<file path="src/rtl/signal_selector_pkt_if.sv">
// AXI-Stream bundle (data, valid, last, ready) shared by the direct input,
// the feedback input and the selected output of signal_selector_pkt.
interface signal_selector_pkt_if #(
  parameter int WIDTH = 16
);
  logic [WIDTH-1:0] tdata;
  logic             tvalid;
  logic             tlast;
  logic             tready;

  modport master (output tdata, tvalid, tlast, input tready);
  modport slave  (input tdata, tvalid, tlast, output tready);
endinterface

</file>
<file path="src/rtl/signal_selector_pkt.sv">
// signal_selector_pkt: picks the direct stream or one band slice of the
// feedback stream, switching only on packet boundaries, and registers the
// chosen stream through a 2-entry skid buffer.
// Optional macro SIGNAL_SELECTOR_DROP_CNT_EN adds po_drop_cnt, a saturating
// count of beats drained from the non-selected source.
module signal_selector_pkt #(
  parameter int DATA_WIDTH = 16,
  parameter int NUM_BANDS  = 3,
  parameter int SEL_WIDTH  = $clog2(NUM_BANDS + 1)
) (
  input  logic                 clk,
  input  logic                 rst,
  input  logic [SEL_WIDTH-1:0] pi_sel,
  signal_selector_pkt_if.slave  s_data,
  signal_selector_pkt_if.slave  s_fb,
  signal_selector_pkt_if.master m,
  output logic [SEL_WIDTH-1:0] po_active_sel,
  output logic                 po_sel_pending,
  output logic                 po_switch
`ifdef SIGNAL_SELECTOR_DROP_CNT_EN
  ,
  output logic [15:0]          po_drop_cnt
`endif
);

  localparam logic [SEL_WIDTH-1:0] MAX_SEL = SEL_WIDTH'(NUM_BANDS);

  logic [SEL_WIDTH-1:0]  sel_clamped;
  logic [SEL_WIDTH-1:0]  sel_next;
  logic [DATA_WIDTH-1:0] src_data;
  logic                  src_valid;
  logic                  src_last;
  logic                  src_ready;
  logic                  accept;
  logic                  pop;
  logic                  in_pkt;
  logic                  in_pkt_next;
  logic [DATA_WIDTH-1:0] spare_data;
  logic                  spare_last;
  logic                  spare_valid;
  logic                  head_valid_next;
  logic                  spare_valid_next;
  logic                  full_next;
  logic                  head_load_src;
  logic                  head_load_spare;
  logic                  spare_load;

  // Clamp the request and route the currently active source onto src_*.
  always_comb begin
    // NOTE: every signal gets a default first so no latch is inferred.
    sel_clamped = (pi_sel > MAX_SEL) ? MAX_SEL : pi_sel;
    src_data    = s_data.tdata;
    src_valid   = s_data.tvalid;
    src_last    = s_data.tlast;
    src_ready   = s_data.tready;
    if (po_active_sel != '0) begin
      src_valid = s_fb.tvalid;
      src_last  = s_fb.tlast;
      src_ready = s_fb.tready;
      src_data  = '0;
      for (int k = 1; k <= NUM_BANDS; k++) begin
        if (po_active_sel == SEL_WIDTH'(k))
          src_data = s_fb.tdata[(NUM_BANDS-k+1)*DATA_WIDTH-1 -: DATA_WIDTH];
      end
    end
  end

  // Handshakes, packet boundary tracking and skid-buffer occupancy.
  always_comb begin
    accept      = src_valid && src_ready;
    pop         = m.tvalid && m.tready;
    in_pkt_next = accept ? !src_last : in_pkt;
    // A boundary is an accepted tlast beat, or an idle cycle outside a packet.
    sel_next    = (accept ? src_last : !in_pkt) ? sel_clamped : po_active_sel;

    head_valid_next  = m.tvalid;
    spare_valid_next = spare_valid;
    if (pop) begin
      head_valid_next  = spare_valid || accept;
      spare_valid_next = spare_valid && accept;
    end else if (accept) begin
      head_valid_next  = 1'b1;
      spare_valid_next = m.tvalid;
    end
    full_next = head_valid_next && spare_valid_next;

    head_load_spare = pop && spare_valid;
    head_load_src   = accept && (pop ? !spare_valid : !m.tvalid);
    spare_load      = accept && (pop ? spare_valid : m.tvalid);
  end

  // Control state, registered readies and the output head register.
  always_ff @(posedge clk) begin
    // NOTE: state uses <= so every register samples pre-edge values.
    if (rst) begin
      in_pkt         <= 1'b0;
      po_active_sel  <= '0;
      po_switch      <= 1'b0;
      po_sel_pending <= 1'b0;
      spare_valid    <= 1'b0;
      m.tvalid       <= 1'b0;
      m.tdata        <= '0;
      m.tlast        <= 1'b0;
      s_data.tready  <= 1'b0;
      s_fb.tready    <= 1'b0;
    end else begin
      in_pkt         <= in_pkt_next;
      po_active_sel  <= sel_next;
      po_switch      <= (sel_next != po_active_sel);
      po_sel_pending <= in_pkt_next && (sel_clamped != sel_next);
      spare_valid    <= spare_valid_next;
      m.tvalid       <= head_valid_next;
      // The non-selected source is always drained so it never stalls upstream.
      s_data.tready  <= (sel_next == '0) ? !full_next : 1'b1;
      s_fb.tready    <= (sel_next != '0) ? !full_next : 1'b1;
      if (head_load_spare) begin
        m.tdata <= spare_data;
        m.tlast <= spare_last;
      end else if (head_load_src) begin
        m.tdata <= src_data;
        m.tlast <= src_last;
      end
    end
  end

  // Spare skid entry payload.
  always_ff @(posedge clk) begin
    // NOTE: payload is not reset; spare_valid alone marks the entry empty.
    if (spare_load) begin
      spare_data <= src_data;
      spare_last <= src_last;
    end
  end

`ifdef SIGNAL_SELECTOR_DROP_CNT_EN
  logic drop_beat;
  assign drop_beat = (po_active_sel == '0) ? (s_fb.tvalid && s_fb.tready)
                                           : (s_data.tvalid && s_data.tready);

  // Saturating count of discarded beats, cleared whenever the selection moves.
  always_ff @(posedge clk) begin
    if (rst)
      po_drop_cnt <= '0;
    else if (sel_next != po_active_sel)
      po_drop_cnt <= '0;
    else if (drop_beat && (po_drop_cnt != 16'hFFFF))
      po_drop_cnt <= po_drop_cnt + 16'd1;
  end
`endif

endmodule

</file>
<file path="src/flat_wrapper.sv">
// flat-port wrapper written by rule: the top's interface ports become plain ports
module signal_selector_pkt_flat 
#(
  parameter int DATA_WIDTH = 16,
  parameter int NUM_BANDS  = 3,
  parameter int SEL_WIDTH  = $clog2(NUM_BANDS + 1)
)
  (clk, rst, pi_sel, po_active_sel, po_sel_pending, po_switch, s_data_tdata, s_data_tvalid, s_data_tlast, s_data_tready, s_fb_tdata, s_fb_tvalid, s_fb_tlast, s_fb_tready, m_tdata, m_tvalid, m_tlast, m_tready);
  signal_selector_pkt_if #(.WIDTH((16))) s_data_i ();
  signal_selector_pkt_if #(.WIDTH((3)*(16))) s_fb_i ();
  signal_selector_pkt_if #(.WIDTH((16))) m_i ();
  input  logic clk;
  input  logic rst;
  input  logic [SEL_WIDTH-1:0] pi_sel;
  output logic [SEL_WIDTH-1:0] po_active_sel;
  output logic po_sel_pending;
  output logic po_switch;
  input wire logic [$bits(s_data_i.tdata)-1:0] s_data_tdata;
  input wire logic [$bits(s_data_i.tvalid)-1:0] s_data_tvalid;
  input wire logic [$bits(s_data_i.tlast)-1:0] s_data_tlast;
  output wire logic [$bits(s_data_i.tready)-1:0] s_data_tready;
  input wire logic [$bits(s_fb_i.tdata)-1:0] s_fb_tdata;
  input wire logic [$bits(s_fb_i.tvalid)-1:0] s_fb_tvalid;
  input wire logic [$bits(s_fb_i.tlast)-1:0] s_fb_tlast;
  output wire logic [$bits(s_fb_i.tready)-1:0] s_fb_tready;
  output wire logic [$bits(m_i.tdata)-1:0] m_tdata;
  output wire logic [$bits(m_i.tvalid)-1:0] m_tvalid;
  output wire logic [$bits(m_i.tlast)-1:0] m_tlast;
  input wire logic [$bits(m_i.tready)-1:0] m_tready;
  assign s_data_i.tdata = s_data_tdata;
  assign s_data_i.tvalid = s_data_tvalid;
  assign s_data_i.tlast = s_data_tlast;
  assign s_data_tready = s_data_i.tready;
  assign s_fb_i.tdata = s_fb_tdata;
  assign s_fb_i.tvalid = s_fb_tvalid;
  assign s_fb_i.tlast = s_fb_tlast;
  assign s_fb_tready = s_fb_i.tready;
  assign m_tdata = m_i.tdata;
  assign m_tvalid = m_i.tvalid;
  assign m_tlast = m_i.tlast;
  assign m_i.tready = m_tready;
  signal_selector_pkt #(.DATA_WIDTH(DATA_WIDTH), .NUM_BANDS(NUM_BANDS), .SEL_WIDTH(SEL_WIDTH)) u_core (.clk(clk), .rst(rst), .pi_sel(pi_sel), .s_data(s_data_i), .s_fb(s_fb_i), .m(m_i), .po_active_sel(po_active_sel), .po_sel_pending(po_sel_pending), .po_switch(po_switch));
endmodule
</file>
<file path="config.mk">
export PLATFORM = asap7
export DESIGN_NAME = signal_selector_pkt_flat
export DESIGN_NICKNAME = d
export VERILOG_FILES = /design/src/rtl/signal_selector_pkt_if.sv /design/src/rtl/signal_selector_pkt.sv /design/src/flat_wrapper.sv
export SDC_FILE = /design/constraint.sdc
export NUM_CORES = 1
export LEC_CHECK = 0
export BUFFER_PORTS_ARGS = -buffer_cell BUFx2_ASAP7_75t_R
export CAP_MARGIN = 10
export CORE_UTILIZATION = 30
export CORNER = TC
export CTS_CLUSTER_SIZE = 8
export DETAILED_ROUTE_END_ITERATION = 7
export PLACE_DENSITY = 0.59
export SLEW_MARGIN = 20
export SYNTH_ARGS = -nofsm -noshare
export SYNTH_HDL_FRONTEND = slang
export SYNTH_SLANG_ARGS = --single-unit
</file>
<file path="constraint.sdc">
# times in ps, capacitances in fF
create_clock -name clk -period 360 [get_ports clk]
set_input_delay 54 -clock clk [delete_from_list [all_inputs] [get_ports clk]]
set_output_delay 54 -clock clk [all_outputs]
set_load 5 [all_outputs]
</file>
<file path="asap7_excerpts/config.mk">
# From asap7/config.mk (excerpt)
# The design's config.mk overrides what is set with ?=.
export DONT_USE_CELLS          = *x1p*_ASAP7* *xp*_ASAP7*
export DONT_USE_CELLS          += SDF* ICG*
export IO_PLACER_H             ?= M4
export IO_PLACER_V             ?= M5
export PLACE_DENSITY ?= 0.60
export MIN_ROUTING_LAYER       ?= M2
export MIN_CLK_ROUTING_LAYER   ?= M4
export MAX_ROUTING_LAYER       ?= M7
</file>
<file path="asap7_excerpts/tech.lef">
# From asap7/lef/asap7_tech_1x_201209.lef (excerpt)
LAYER M2
  TYPE ROUTING ;
  DIRECTION HORIZONTAL ;
  WIDTH 0.018 ;
  PITCH 0.045 0.036 ;
END M2
LAYER M3
  TYPE ROUTING ;
  DIRECTION VERTICAL ;
  PITCH 0.036 ;
  WIDTH 0.018 ;
END M3
LAYER M4
  TYPE ROUTING ;
  DIRECTION HORIZONTAL ;
  PITCH 0.048 ;
  WIDTH 0.024 ;
END M4
LAYER M5
  TYPE ROUTING ;
  DIRECTION VERTICAL ;
  PITCH 0.048 ;
  WIDTH 0.024 ;
END M5
LAYER M6
  TYPE ROUTING ;
  DIRECTION HORIZONTAL ;
  PITCH 0.064 ;
  WIDTH 0.032 ;
END M6
LAYER M7
  TYPE ROUTING ;
  DIRECTION VERTICAL ;
  PITCH 0.064 ;
  WIDTH 0.032 ;
  TYPE ROUTING ;
  DIRECTION VERTICAL ;
END M7
# From asap7/lef/asap7sc7p5t_28_R_1x_220121a.lef (excerpt)
SITE asap7sc7p5t
  CLASS CORE ;
  SIZE 0.054 BY 0.270 ;
END asap7sc7p5t
</file>
<file path="asap7_excerpts/setRC.tcl">
# From asap7/setRC.tcl (excerpt)
# Resistance in kohm and capacitance in fF, per um of wire. Final timing uses extracted values instead.
set_layer_rc -layer M2 -resistance 4.62311E-02 -capacitance 1.84542E-01
set_layer_rc -layer M3 -resistance 3.63251E-02 -capacitance 1.53955E-01
set_layer_rc -layer M4 -resistance 2.03083E-02 -capacitance 1.89434E-01
set_layer_rc -layer M5 -resistance 1.93005E-02 -capacitance 1.71593E-01
set_layer_rc -layer M6 -resistance 1.18619E-02 -capacitance 1.76146E-01
set_layer_rc -layer M7 -resistance 1.25311E-02 -capacitance 1.47030E-01
set_wire_rc -signal -resistance 3.23151E-02 -capacitance 1.73323E-01
set_wire_rc -clock -resistance 5.13971E-02 -capacitance 1.44549E-01
</file>
<file path="asap7_excerpts/cells.lib">
/* An excerpt, not the whole library; the values are those that the flow read. Cells: for some kinds
   of gate, the type with the most total area after synthesis. It also covers part of the worst
   setup path after synthesis. Some of that path's arcs have their delay table, with only the index
   points near the path's slews and loads. Where several tables fit an arc's edges, the slowest sets
   its delay; tables that set no delay on this path are left out. The other tables are samples, cut
   to their first index points. Units and nominal conditions, the same in each file, are given once.
   Other cells, attributes and tables are omitted. */
/* asap7/lib/NLDM/asap7sc7p5t_AO_RVT_TT_nldm_211120.lib.gz */
library (asap7sc7p5t_AO_RVT_TT_nldm_211120) {
  delay_model : table_lookup;
  capacitive_load_unit (1,ff);
  leakage_power_unit : "1pW";
  time_unit : "1ps";
  voltage_unit : "1V";
  nom_temperature : 25;
  nom_voltage : 0.7;
  operating_conditions (PVT_0P7V_25C) {
    process : 1;
    temperature : 25;
    voltage : 0.7;
  }
  lu_table_template (delay_template_7x7_x1) {
    variable_1 : input_net_transition;
    variable_2 : total_output_net_capacitance;
  }
  power_lut_template (power_template_7x7_x1) {
    variable_1 : input_transition_time;
    variable_2 : total_output_net_capacitance;
  }
  cell (AO21x1_ASAP7_75t_R) {
    area : 0.08748;
    leakage_power () {
      value : 121.333;
    }
    pin (Y) {
      direction : output;
      function : "(A1 * A2) + (B)";
      max_capacitance : 46.08;
      internal_power () {
        related_pin : "B";
        when : "(!A1 * !A2)";
        rise_power (power_template_7x7_x1) {
          index_1 ("5, 10");
          index_2 ("0.72, 1.44, 2.88");
          values ( \
            "0.101072, 0.105126, 0.108445", \
            "0.096912, 0.100737, 0.104178" \
          );
        }
      }
    }
    pin (A1) {
      direction : input;
      capacitance : 0.556025;
    }
    pin (A2) {
      direction : input;
      capacitance : 0.57002;
    }
    pin (B) {
      direction : input;
      capacitance : 0.570737;
    }
  }
  cell (AO32x1_ASAP7_75t_R) {
    area : 0.11664;
    pin (Y) {
      direction : output;
      function : "(A1 * A2 * A3) + (B1 * B2)";
      max_capacitance : 46.08;
      timing () {
        related_pin : "A2";
        timing_sense : positive_unate;
        timing_type : combinational;
        when : "(A1 * A3 * B1 * !B2)";
        cell_fall (delay_template_7x7_x1) {
          index_1 ("20, 40, 80");
          index_2 ("0.72, 1.44, 2.88");
          values ( \
            "31.847, 35.2684, 40.9667", \
            "36.9044, 40.3343, 46.0531", \
            "44.726, 48.3124, 54.225" \
          );
        }
      }
    }
    pin (A1) {
      direction : input;
      capacitance : 0.502399;
    }
    pin (A2) {
      direction : input;
      capacitance : 0.416872;
    }
    pin (A3) {
      direction : input;
      capacitance : 0.465327;
    }
    pin (B1) {
      direction : input;
      capacitance : 0.443051;
    }
    pin (B2) {
      direction : input;
      capacitance : 0.401133;
    }
  }
}
/* asap7/lib/NLDM/asap7sc7p5t_INVBUF_RVT_TT_nldm_220122.lib.gz */
library (asap7sc7p5t_INVBUF_RVT_TT_nldm_211120) {
  lu_table_template (delay_template_7x7_x1) {
    variable_1 : input_net_transition;
    variable_2 : total_output_net_capacitance;
  }
  cell (BUFx6f_ASAP7_75t_R) {
    area : 0.1458;
    pin (Y) {
      direction : output;
      function : "A";
      max_capacitance : 184.32;
      timing () {
        related_pin : "A";
        timing_sense : positive_unate;
        timing_type : combinational;
        cell_fall (delay_template_7x7_x1) {
          index_1 ("5, 10, 20");
          index_2 ("5.76, 11.52");
          values ( \
            "18.1043, 21.8641", \
            "19.9362, 23.7036", \
            "23.4789, 27.2467" \
          );
        }
      }
    }
    pin (A) {
      direction : input;
      capacitance : 1.20287;
    }
  }
}
/* asap7/lib/NLDM/asap7sc7p5t_OA_RVT_TT_nldm_211120.lib.gz */
library (asap7sc7p5t_OA_RVT_TT_nldm_211120) {
  lu_table_template (delay_template_7x7_x1) {
    variable_1 : input_net_transition;
    variable_2 : total_output_net_capacitance;
  }
  cell (OA211x2_ASAP7_75t_R) {
    area : 0.11664;
    pin (Y) {
      direction : output;
      function : "(A1 * B * C) + (A2 * B * C)";
      max_capacitance : 92.16;
      timing () {
        related_pin : "B";
        timing_sense : positive_unate;
        timing_type : combinational;
        when : "(A1 * !A2 * C)";
        cell_rise (delay_template_7x7_x1) {
          index_1 ("10, 20");
          index_2 ("1.44, 2.88, 5.76");
          values ( \
            "28.1596, 32.3016, 39.224", \
            "30.5514, 34.6914, 41.607" \
          );
        }
      }
    }
    pin (A1) {
      direction : input;
      capacitance : 0.488092;
    }
    pin (A2) {
      direction : input;
      capacitance : 0.516908;
    }
    pin (B) {
      direction : input;
      capacitance : 0.393812;
    }
    pin (C) {
      direction : input;
      capacitance : 0.404454;
    }
  }
  cell (OA21x2_ASAP7_75t_R) {
    area : 0.10206;
    leakage_power () {
      value : 177.822;
    }
    pin (Y) {
      direction : output;
      function : "(A1 * B) + (A2 * B)";
      max_capacitance : 92.16;
    }
    pin (A1) {
      direction : input;
      capacitance : 0.554684;
    }
    pin (A2) {
      direction : input;
      capacitance : 0.584891;
    }
    pin (B) {
      direction : input;
      capacitance : 0.572654;
    }
  }
}
/* asap7/lib/NLDM/asap7sc7p5t_SEQ_RVT_TT_nldm_220123.lib */
library (asap7sc7p5t_SEQ_RVT_TT_nldm_220123) {
  lu_table_template (delay_template_7x7) {
    variable_1 : input_net_transition;
    variable_2 : total_output_net_capacitance;
  }
  power_lut_template (passive_power_template_7x1) {
    variable_1 : input_transition_time;
  }
  cell (DFFHQNx1_ASAP7_75t_R) {
    area : 0.2916;
    leakage_power () {
      value : 229.737;
    }
    pin (QN) {
      direction : output;
      function : "IQN";
      max_capacitance : 46.08;
      timing () {
        related_pin : "CLK";
        timing_sense : non_unate;
        timing_type : rising_edge;
        cell_fall (delay_template_7x7) {
          index_1 ("5, 10");
          index_2 ("2.88, 5.76");
          values ( \
            "58.9449, 71.3712", \
            "60.6831, 73.1098" \
          );
        }
      }
    }
    pin (CLK) {
      direction : input;
      capacitance : 0.474736;
      internal_power () {
        when : "(!D * !QN)";
        fall_power (passive_power_template_7x1) {
          index_1 ("5, 10, 20");
          values ( \
            "0.573837, 0.570405, 0.564506" \
          );
        }
      }
    }
    pin (D) {
      direction : input;
      capacitance : 0.558822;
    }
    ff (IQN,IQNN) {
      clocked_on : "CLK";
      next_state : "!D";
    }
  }
}
/* asap7/lib/NLDM/asap7sc7p5t_SIMPLE_RVT_TT_nldm_211120.lib.gz */
library (asap7sc7p5t_SIMPLE_RVT_TT_nldm_211120) {
  lu_table_template (delay_template_7x7_x1) {
    variable_1 : input_net_transition;
    variable_2 : total_output_net_capacitance;
  }
  cell (AND2x2_ASAP7_75t_R) {
    area : 0.08748;
    pin (Y) {
      direction : output;
      function : "(A * B)";
      max_capacitance : 92.16;
      timing () {
        related_pin : "A";
        timing_sense : positive_unate;
        timing_type : combinational;
        cell_fall (delay_template_7x7_x1) {
          index_1 ("10, 20, 40, 80");
          index_2 ("1.44, 2.88, 5.76");
          values ( \
            "21.725, 24.9537, 30.1952", \
            "25.4196, 28.5315, 33.8085", \
            "32.0602, 35.2617, 40.5906", \
            "42.0096, 45.4473, 51.0381" \
          );
        }
      }
    }
    pin (A) {
      direction : input;
      capacitance : 0.483326;
    }
    pin (B) {
      direction : input;
      capacitance : 0.526322;
    }
  }
  cell (NAND2x1_ASAP7_75t_R) {
    area : 0.08748;
    pin (Y) {
      direction : output;
      function : "(!A) + (!B)";
      max_capacitance : 46.08;
      timing () {
        related_pin : "B";
        timing_sense : negative_unate;
        timing_type : combinational;
        cell_rise (delay_template_7x7_x1) {
          index_1 ("5, 10, 20, 40");
          index_2 ("0.72, 1.44, 2.88");
          values ( \
            "8.419, 11.4826, 17.3441", \
            "10.162, 13.1686, 19.0423", \
            "13.3084, 16.7799, 22.6515", \
            "17.7759, 22.5123, 29.8862" \
          );
        }
      }
    }
    pin (A) {
      direction : input;
      capacitance : 0.990183;
    }
    pin (B) {
      direction : input;
      capacitance : 0.990331;
    }
  }
  cell (OR3x1_ASAP7_75t_R) {
    area : 0.08748;
    pin (Y) {
      direction : output;
      function : "(A) + (B) + (C)";
      max_capacitance : 46.08;
      timing () {
        related_pin : "C";
        timing_sense : positive_unate;
        timing_type : combinational;
        cell_fall (delay_template_7x7_x1) {
          index_1 ("5, 10");
          index_2 ("2.88, 5.76, 11.52");
          values ( \
            "37.4773, 47.77, 66.8839", \
            "38.621, 48.8835, 68.0187" \
          );
        }
      }
    }
    pin (A) {
      direction : input;
      capacitance : 0.591509;
    }
    pin (B) {
      direction : input;
      capacitance : 0.553062;
    }
    pin (C) {
      direction : input;
      capacitance : 0.553348;
    }
  }
}
</file>
### Word level (Yosys, flattened, before mapping)

Index checks and enable logic that the tools add are counted.

* equal/unequal tests: 5
* mux-type cells: 22
* reduce and logical (&&, ||, !) cells: 18

Operators with widths (number)
* 2-to-1 mux 16 bit: 6
* 2-to-1 mux 1 bit: 15
* logical AND 1 bit: 8
* nonzero test 2 bit: 3
* zero test 1 bit: 5
* == test 2 bit, second input constant: 2
* inequality test 2 bit: 2
* == test 2 x 1 -> 1 bit, second input constant: 1
* zero test 2 bit: 1
* 2-to-1 mux 2 bit: 1
* logical OR 1 bit: 1

* register bits: 43
* bits of input ports: 73
* output and inout bits: 24
* word-level logic and storage cells: 57

### Depth between registers and ports, before layout

* depth after elaboration: 8
* depth in mapped cells: 8
* gate-level depth less buffers: 6

### Least setup slack after synthesis

Ideal clock, no wire load.

* path kind: register to register
* start point: reg u_core.po_active_sel[1]
* end point: reg, netlist name u_core.m.tdata[12]
* setup time: 20.1 ps
* data arrival time: 249.5 ps
* required time: 339.9 ps
* path slack: 90.4 ps
* stages on the path, launching flop included: 8
* buffers on the path: 2
* period minus slack after synthesis: 269.6 ps
* path through: DFFHQNx1 > AND2x2 > OR3x1 > AO32x1 > BUFx6f > BUFx6f > NAND2x1 > OA211x2

* cells in the longest elaborated chain, start to end: 7
* elaborated cells between the ends (all ways): 15
* those cells by class: eq/ne: 3; mux: 8; reduce/logical: 4

RTL lines
* from (decl): line signal_selector_pkt.sv:17 `output logic [SEL_WIDTH-1:0] po_active_sel,`
* from (signal assigned): line signal_selector_pkt.sv:108 `po_active_sel <= sel_next;`
* == test 2 x 1 -> 1 bit: line signal_selector_pkt.sv:62 `if (po_active_sel == SEL_WIDTH'(k))`
* 2-to-1 mux 16 bit (3 in a row): line signal_selector_pkt.sv:62
* 2-to-1 mux 16 bit: line signal_selector_pkt.sv:56 `if (po_active_sel != '0) begin`
* 2-to-1 mux 16 bit: line signal_selector_pkt.sv:119 `end else if (head_load_src) begin`
* 2-to-1 mux 16 bit: line signal_selector_pkt.sv:116 `if (head_load_spare) begin`

Parallel ways exist; a longest one is shown, timed or not. The select of a mux whose other input is x is not followed.
A chain may end at the register's enable or synchronous reset.

### Worst setup path after layout

* start point: reg u_core.po_active_sel[0]
* end point: out po_active_sel[0]

RTL lines
* to (decl): line flat_wrapper.sv:15 `output logic [SEL_WIDTH-1:0] po_active_sel;`

No word-level cell between the ends.

### Use of the excerpt's cells after synthesis

Instances and area
* DFFHQNx1: number 43, area 12.539 sq um
* AO21x1: number 55, area 4.811 sq um
* OA21x2: number 34, area 3.470 sq um
* NAND2x1: number 37, area 3.237 sq um
* AND2x2: number 36, area 3.149 sq um
* OA211x2: number 21, area 2.449 sq um
* BUFx6f: number 6, area 0.875 sq um
* OR3x1: number 2, area 0.175 sq um
* AO32x1: number 1, area 0.117 sq um
* types not in the excerpt (17): number 96, area 7.596 sq um
* all cells: number 331, area 38.418 sq um

### Cell delays on the worst setup path before layout

Ideal clock, no wire load.

* path kind: register to register
* launch clock arrival: 0.0 ps

Arcs
* DFFHQNx1: timing arc CLK to QN, edges rise to fall, input slew 0.0 ps, load 3.44 fF, arc delay 59.6 ps, arrival at the output 59.6 ps
* AND2x2: timing arc A to Y, edges fall to fall, input slew 38.5 ps, load 1.10 fF, arc delay 30.8 ps, arrival at the output 90.4 ps
* OR3x1: timing arc C to Y, edges fall to fall, input slew 9.8 ps, load 3.55 fF, arc delay 41.0 ps, arrival at the output 131.4 ps
* AO32x1: timing arc A2 to Y, edges fall to fall, input slew 30.4 ps, load 1.20 fF, arc delay 36.8 ps, arrival at the output 168.2 ps
* BUFx6f: timing arc A to Y, edges fall to fall, input slew 15.5 ps, load 8.14 fF, arc delay 23.4 ps, arrival at the output 191.6 ps
* BUFx6f: timing arc A to Y, edges fall to fall, input slew 14.0 ps, load 6.39 fF, arc delay 21.8 ps, arrival at the output 213.4 ps
* NAND2x1: timing arc B to Y, edges fall to rise, input slew 12.0 ps, load 0.39 fF, arc delay 9.4 ps, arrival at the output 222.8 ps
* OA211x2: timing arc B to Y, edges rise to rise, input slew 14.8 ps, load 0.56 fF, arc delay 26.8 ps, arrival at the output 249.5 ps

* data arrival time: 249.5 ps
* required time: 339.9 ps
* path slack: 90.4 ps

==> results.json <==
{
  "setup_violations": 0,
  "p_leak_nw": 38.60,
  "status": "complete, no violations",
  "grt_first_pass_wirelength_um": 1320,
  "hold_viol": 0,
  "tightest_slew_ps": 123.1,
  "crit_family": "buffers and inverters",
  "final_antenna_net_count": 0,
  "die_height_um": 13.32,
  "netlist_area_sq_um": 38.42,
  "cts-root-buf": "BUFx4",
  "fin_area_sq_um": 46.64,
  "track_usage_pct": 5.638,
  "ys_ff_latch": 43,
  "port_buffers": 96,
  "grt_max_degree": 36,
  "overflow": 0,
  "layout.nets": 488,
  "wl_m2_um": 356,
  "m3_length_um": 317,
  "io_pins": 97,
  "slew_viol_final": 0,
  "synth-compound-area-share_pct": 29.68,
  "netlist_instances": 331,
  "critPathMaxFanout": 35,
  "wirelength_um": 792,
  "cp_num_buf_inv": 3,
  "htreeDepth": 2,
  "setup-tns-final_ps": 0,
  "rows": 41,
  "dieArea_sq_um": 177.3,
  "cap_violations": 0,
  "crit_path_top_delay_cell": "DFFHQNx1",
  "drt_iter0_markers": 66,
  "clock_latency_ps": 57,
  "dpl.hpwl_um": 622.5,
  "criticalPathCategory": "reg -> out",
  "seq_area_frac_synth_pct": 32.64,
  "relSlewSlack_pct": 61.52,
  "slowest_delay_ps": 71,
  "wl_per_cell_um": 1.590,
  "finClkSkew_ps": 2.979,
  "cts_buffers": 5,
  "crit_arrival_ps": 283,
  "placed_cell_area_sq_um": 45.81,
  "cts_tree": "done",
  "via_per_inst": 5.839,
  "synthSimpleGateAreaFrac_pct": 26.83,
  "clock-sinks": 43,
  "cp.required_ps": 306,
  "synth_warnings": 1,
  "wl_m4_um": 66,
  "initial_core_util_pct": 30.75,
  "synth_area_per_cell_sq_um": 0.1161,
  "antenna_cells": 0,
  "powerDensity_nw_per_um2": 11880,
  "finalCriticalPeriod_ps": 336.6,
  "cp-start-kind": "register",
  "clk_path_buf_depth": 2,
  "synth_comb_area_leader": "compound AO/OA/AOI/OAI gates",
  "fmax_mhz": 2971,
  "end_kind": "primary output",
  "post_cts.repair.setup_buffers": 0,
  "drc": 0,
  "synthAdderAreaFrac_pct": 0.3416,
  "drt_first_pass_iters": 3,
  "layout_commonest_cell": "BUFx2",
  "min_path_type": "in -> reg",
  "finalCritPeriodShare_pct": 93.51,
  "syn2layout_area_growth_pct": 21.41,
  "highest_layer": "M5",
  "synth_xor_xnor_area_share_pct": 0.8349,
  "crit_chain": "BUFx3 > INVx3 > BUFx2",
  "drive_gt1_share_pct": 53.61,
  "die_x_um": 13.32,
  "grt_pass1_vias": 2909,
  "synth_nets": 404,
  "hold_buffers": 0,
  "gp_congestion": 0.5093,
  "vdd.ir_drop.worst_mv": 3.646,
  "rsz0062_at_grt": "false",
  "vias": 2908,
  "layout_common_cells": "97 x BUFx2, 55 x AO21x1, 43 x DFFHQNx1, 37 x NAND2x1, 36 x AND2x2",
  "path_clk_slew_ps": 24,
  "cts_resized": 0,
  "core_area_sq_um": 124.9,
  "synth_cell_types": 26
}
-- cell usage after synthesis --
cell	number	area, sq um
BUFx6f	6	0.8748
BUFx3	1	0.08748
INVx2	1	0.05832
BUFx12f	1	0.2624
OA21x2	34	3.470
AND3x1	2	0.1750
OA211x2	21	2.449
OAI21x1	1	0.1166
NAND2x1	37	3.237
OR2x2	17	1.487
DFFHQNx1	43	12.54
AOI21x1	1	0.1166
NAND2x2	1	0.1458
AOI211x1	1	0.1750
INVx1	28	1.225
BUFx4f	1	0.1166
AO32x1	1	0.1166
MAJx2	1	0.1312
AND2x2	36	3.149
OR3x1	2	0.1750
NOR2x1	21	1.837
OR3x2	1	0.1021
BUFx2	15	1.094
AO221x1	1	0.1458
AO21x1	55	4.811
XOR2x2	2	0.3208
-- flip-flops by register name, summed over array words and instances, names as in the netlist --
register	count
u_core.in_pkt	1
u_core.m.tdata	16
u_core.m.tlast	1
u_core.m.tvalid	1
u_core.po_active_sel	2
u_core.po_sel_pending	1
u_core.po_switch	1
u_core.s_data.tready	1
u_core.s_fb.tready	1
u_core.spare_data	16
u_core.spare_last	1
u_core.spare_valid	1
-- worst paths after layout --
path / start / to / slack [ps] / cells past startpoint
worst max-delay path: u_core.po_active_sel[0]$_SDFF_PP0_ / po_active_sel[0] / 23 / 3
worst min-delay path: rst / u_core.s_data.tready$_SDFF_PP0_ / 14 / 2
worst max register to register: u_core.po_active_sel[0]$_SDFF_PP0_ / u_core.m.tdata[10]$_SDFFE_PP0P_ / 44 / 7
worst min register to register: u_core.spare_data[4]$_DFFE_PP_ / u_core.spare_data[4]$_DFFE_PP_ / 67 / 2
-- layer usage --
layer	vias up	GRT usage, %
M7	-	0
M6	0	0
M5	0	2.945
M4	52	2.126
M3	147	9.243
M2	1455	13.75
M1	1254	-
-- worst reg2reg max path: cells and delay by family, from the launching register on --
kind | cells | stage delay (ps)
compound gates | 4 | 114
buf+inv | 2 | 105
flops | 1 | 71
simple gates | 1 | 22
-- kinds of logic (layout without fill, tap and decap cells) --
group	after synthesis	after routing
flip-flops	43	43
XOR/XNOR	2	2
AND/OR/NAND/NOR	117	117
buffers and inverters	53	138
AO/OA/AOI/OAI	115	115
adder cells (fa/ha/maj)	1	1
-- stage by stage --
stage	utilization, %	worst slack (ps)	std cells	hold slack (ps)	power, mW
floorplan	-	90.37	331	48.71	0.4464
global placement	36.67	35.16	490	67.48	0.4769
detailed placement	36.67	31.09	490	67.27	0.4783
CTS	37.32	4.309	498	12.93	0.5578
global route	37.33	8.161	498	11.13	0.5751
finish	37.33	23.37	498	13.63	0.5542
-- cell type report --
class                           instances  area, sq um
Fill cell                             625        78.29
Inverter                               29        1.298
Multi-Input combinational cell        235        22.16
Tap cell                               82        2.391
Sequential cell                        43        12.54
Clock buffer                            8       0.8165
Timing Repair Buffer                  101        7.436
-- power breakdown --
group,internal (mW),switching (mW)
Sequential,0.213,0.0334
Combinational,0.127,0.0972
Clock,0.0380,0.0451
Total,0.379,0.176
Note: power is estimated with default switching activity, not from simulation.
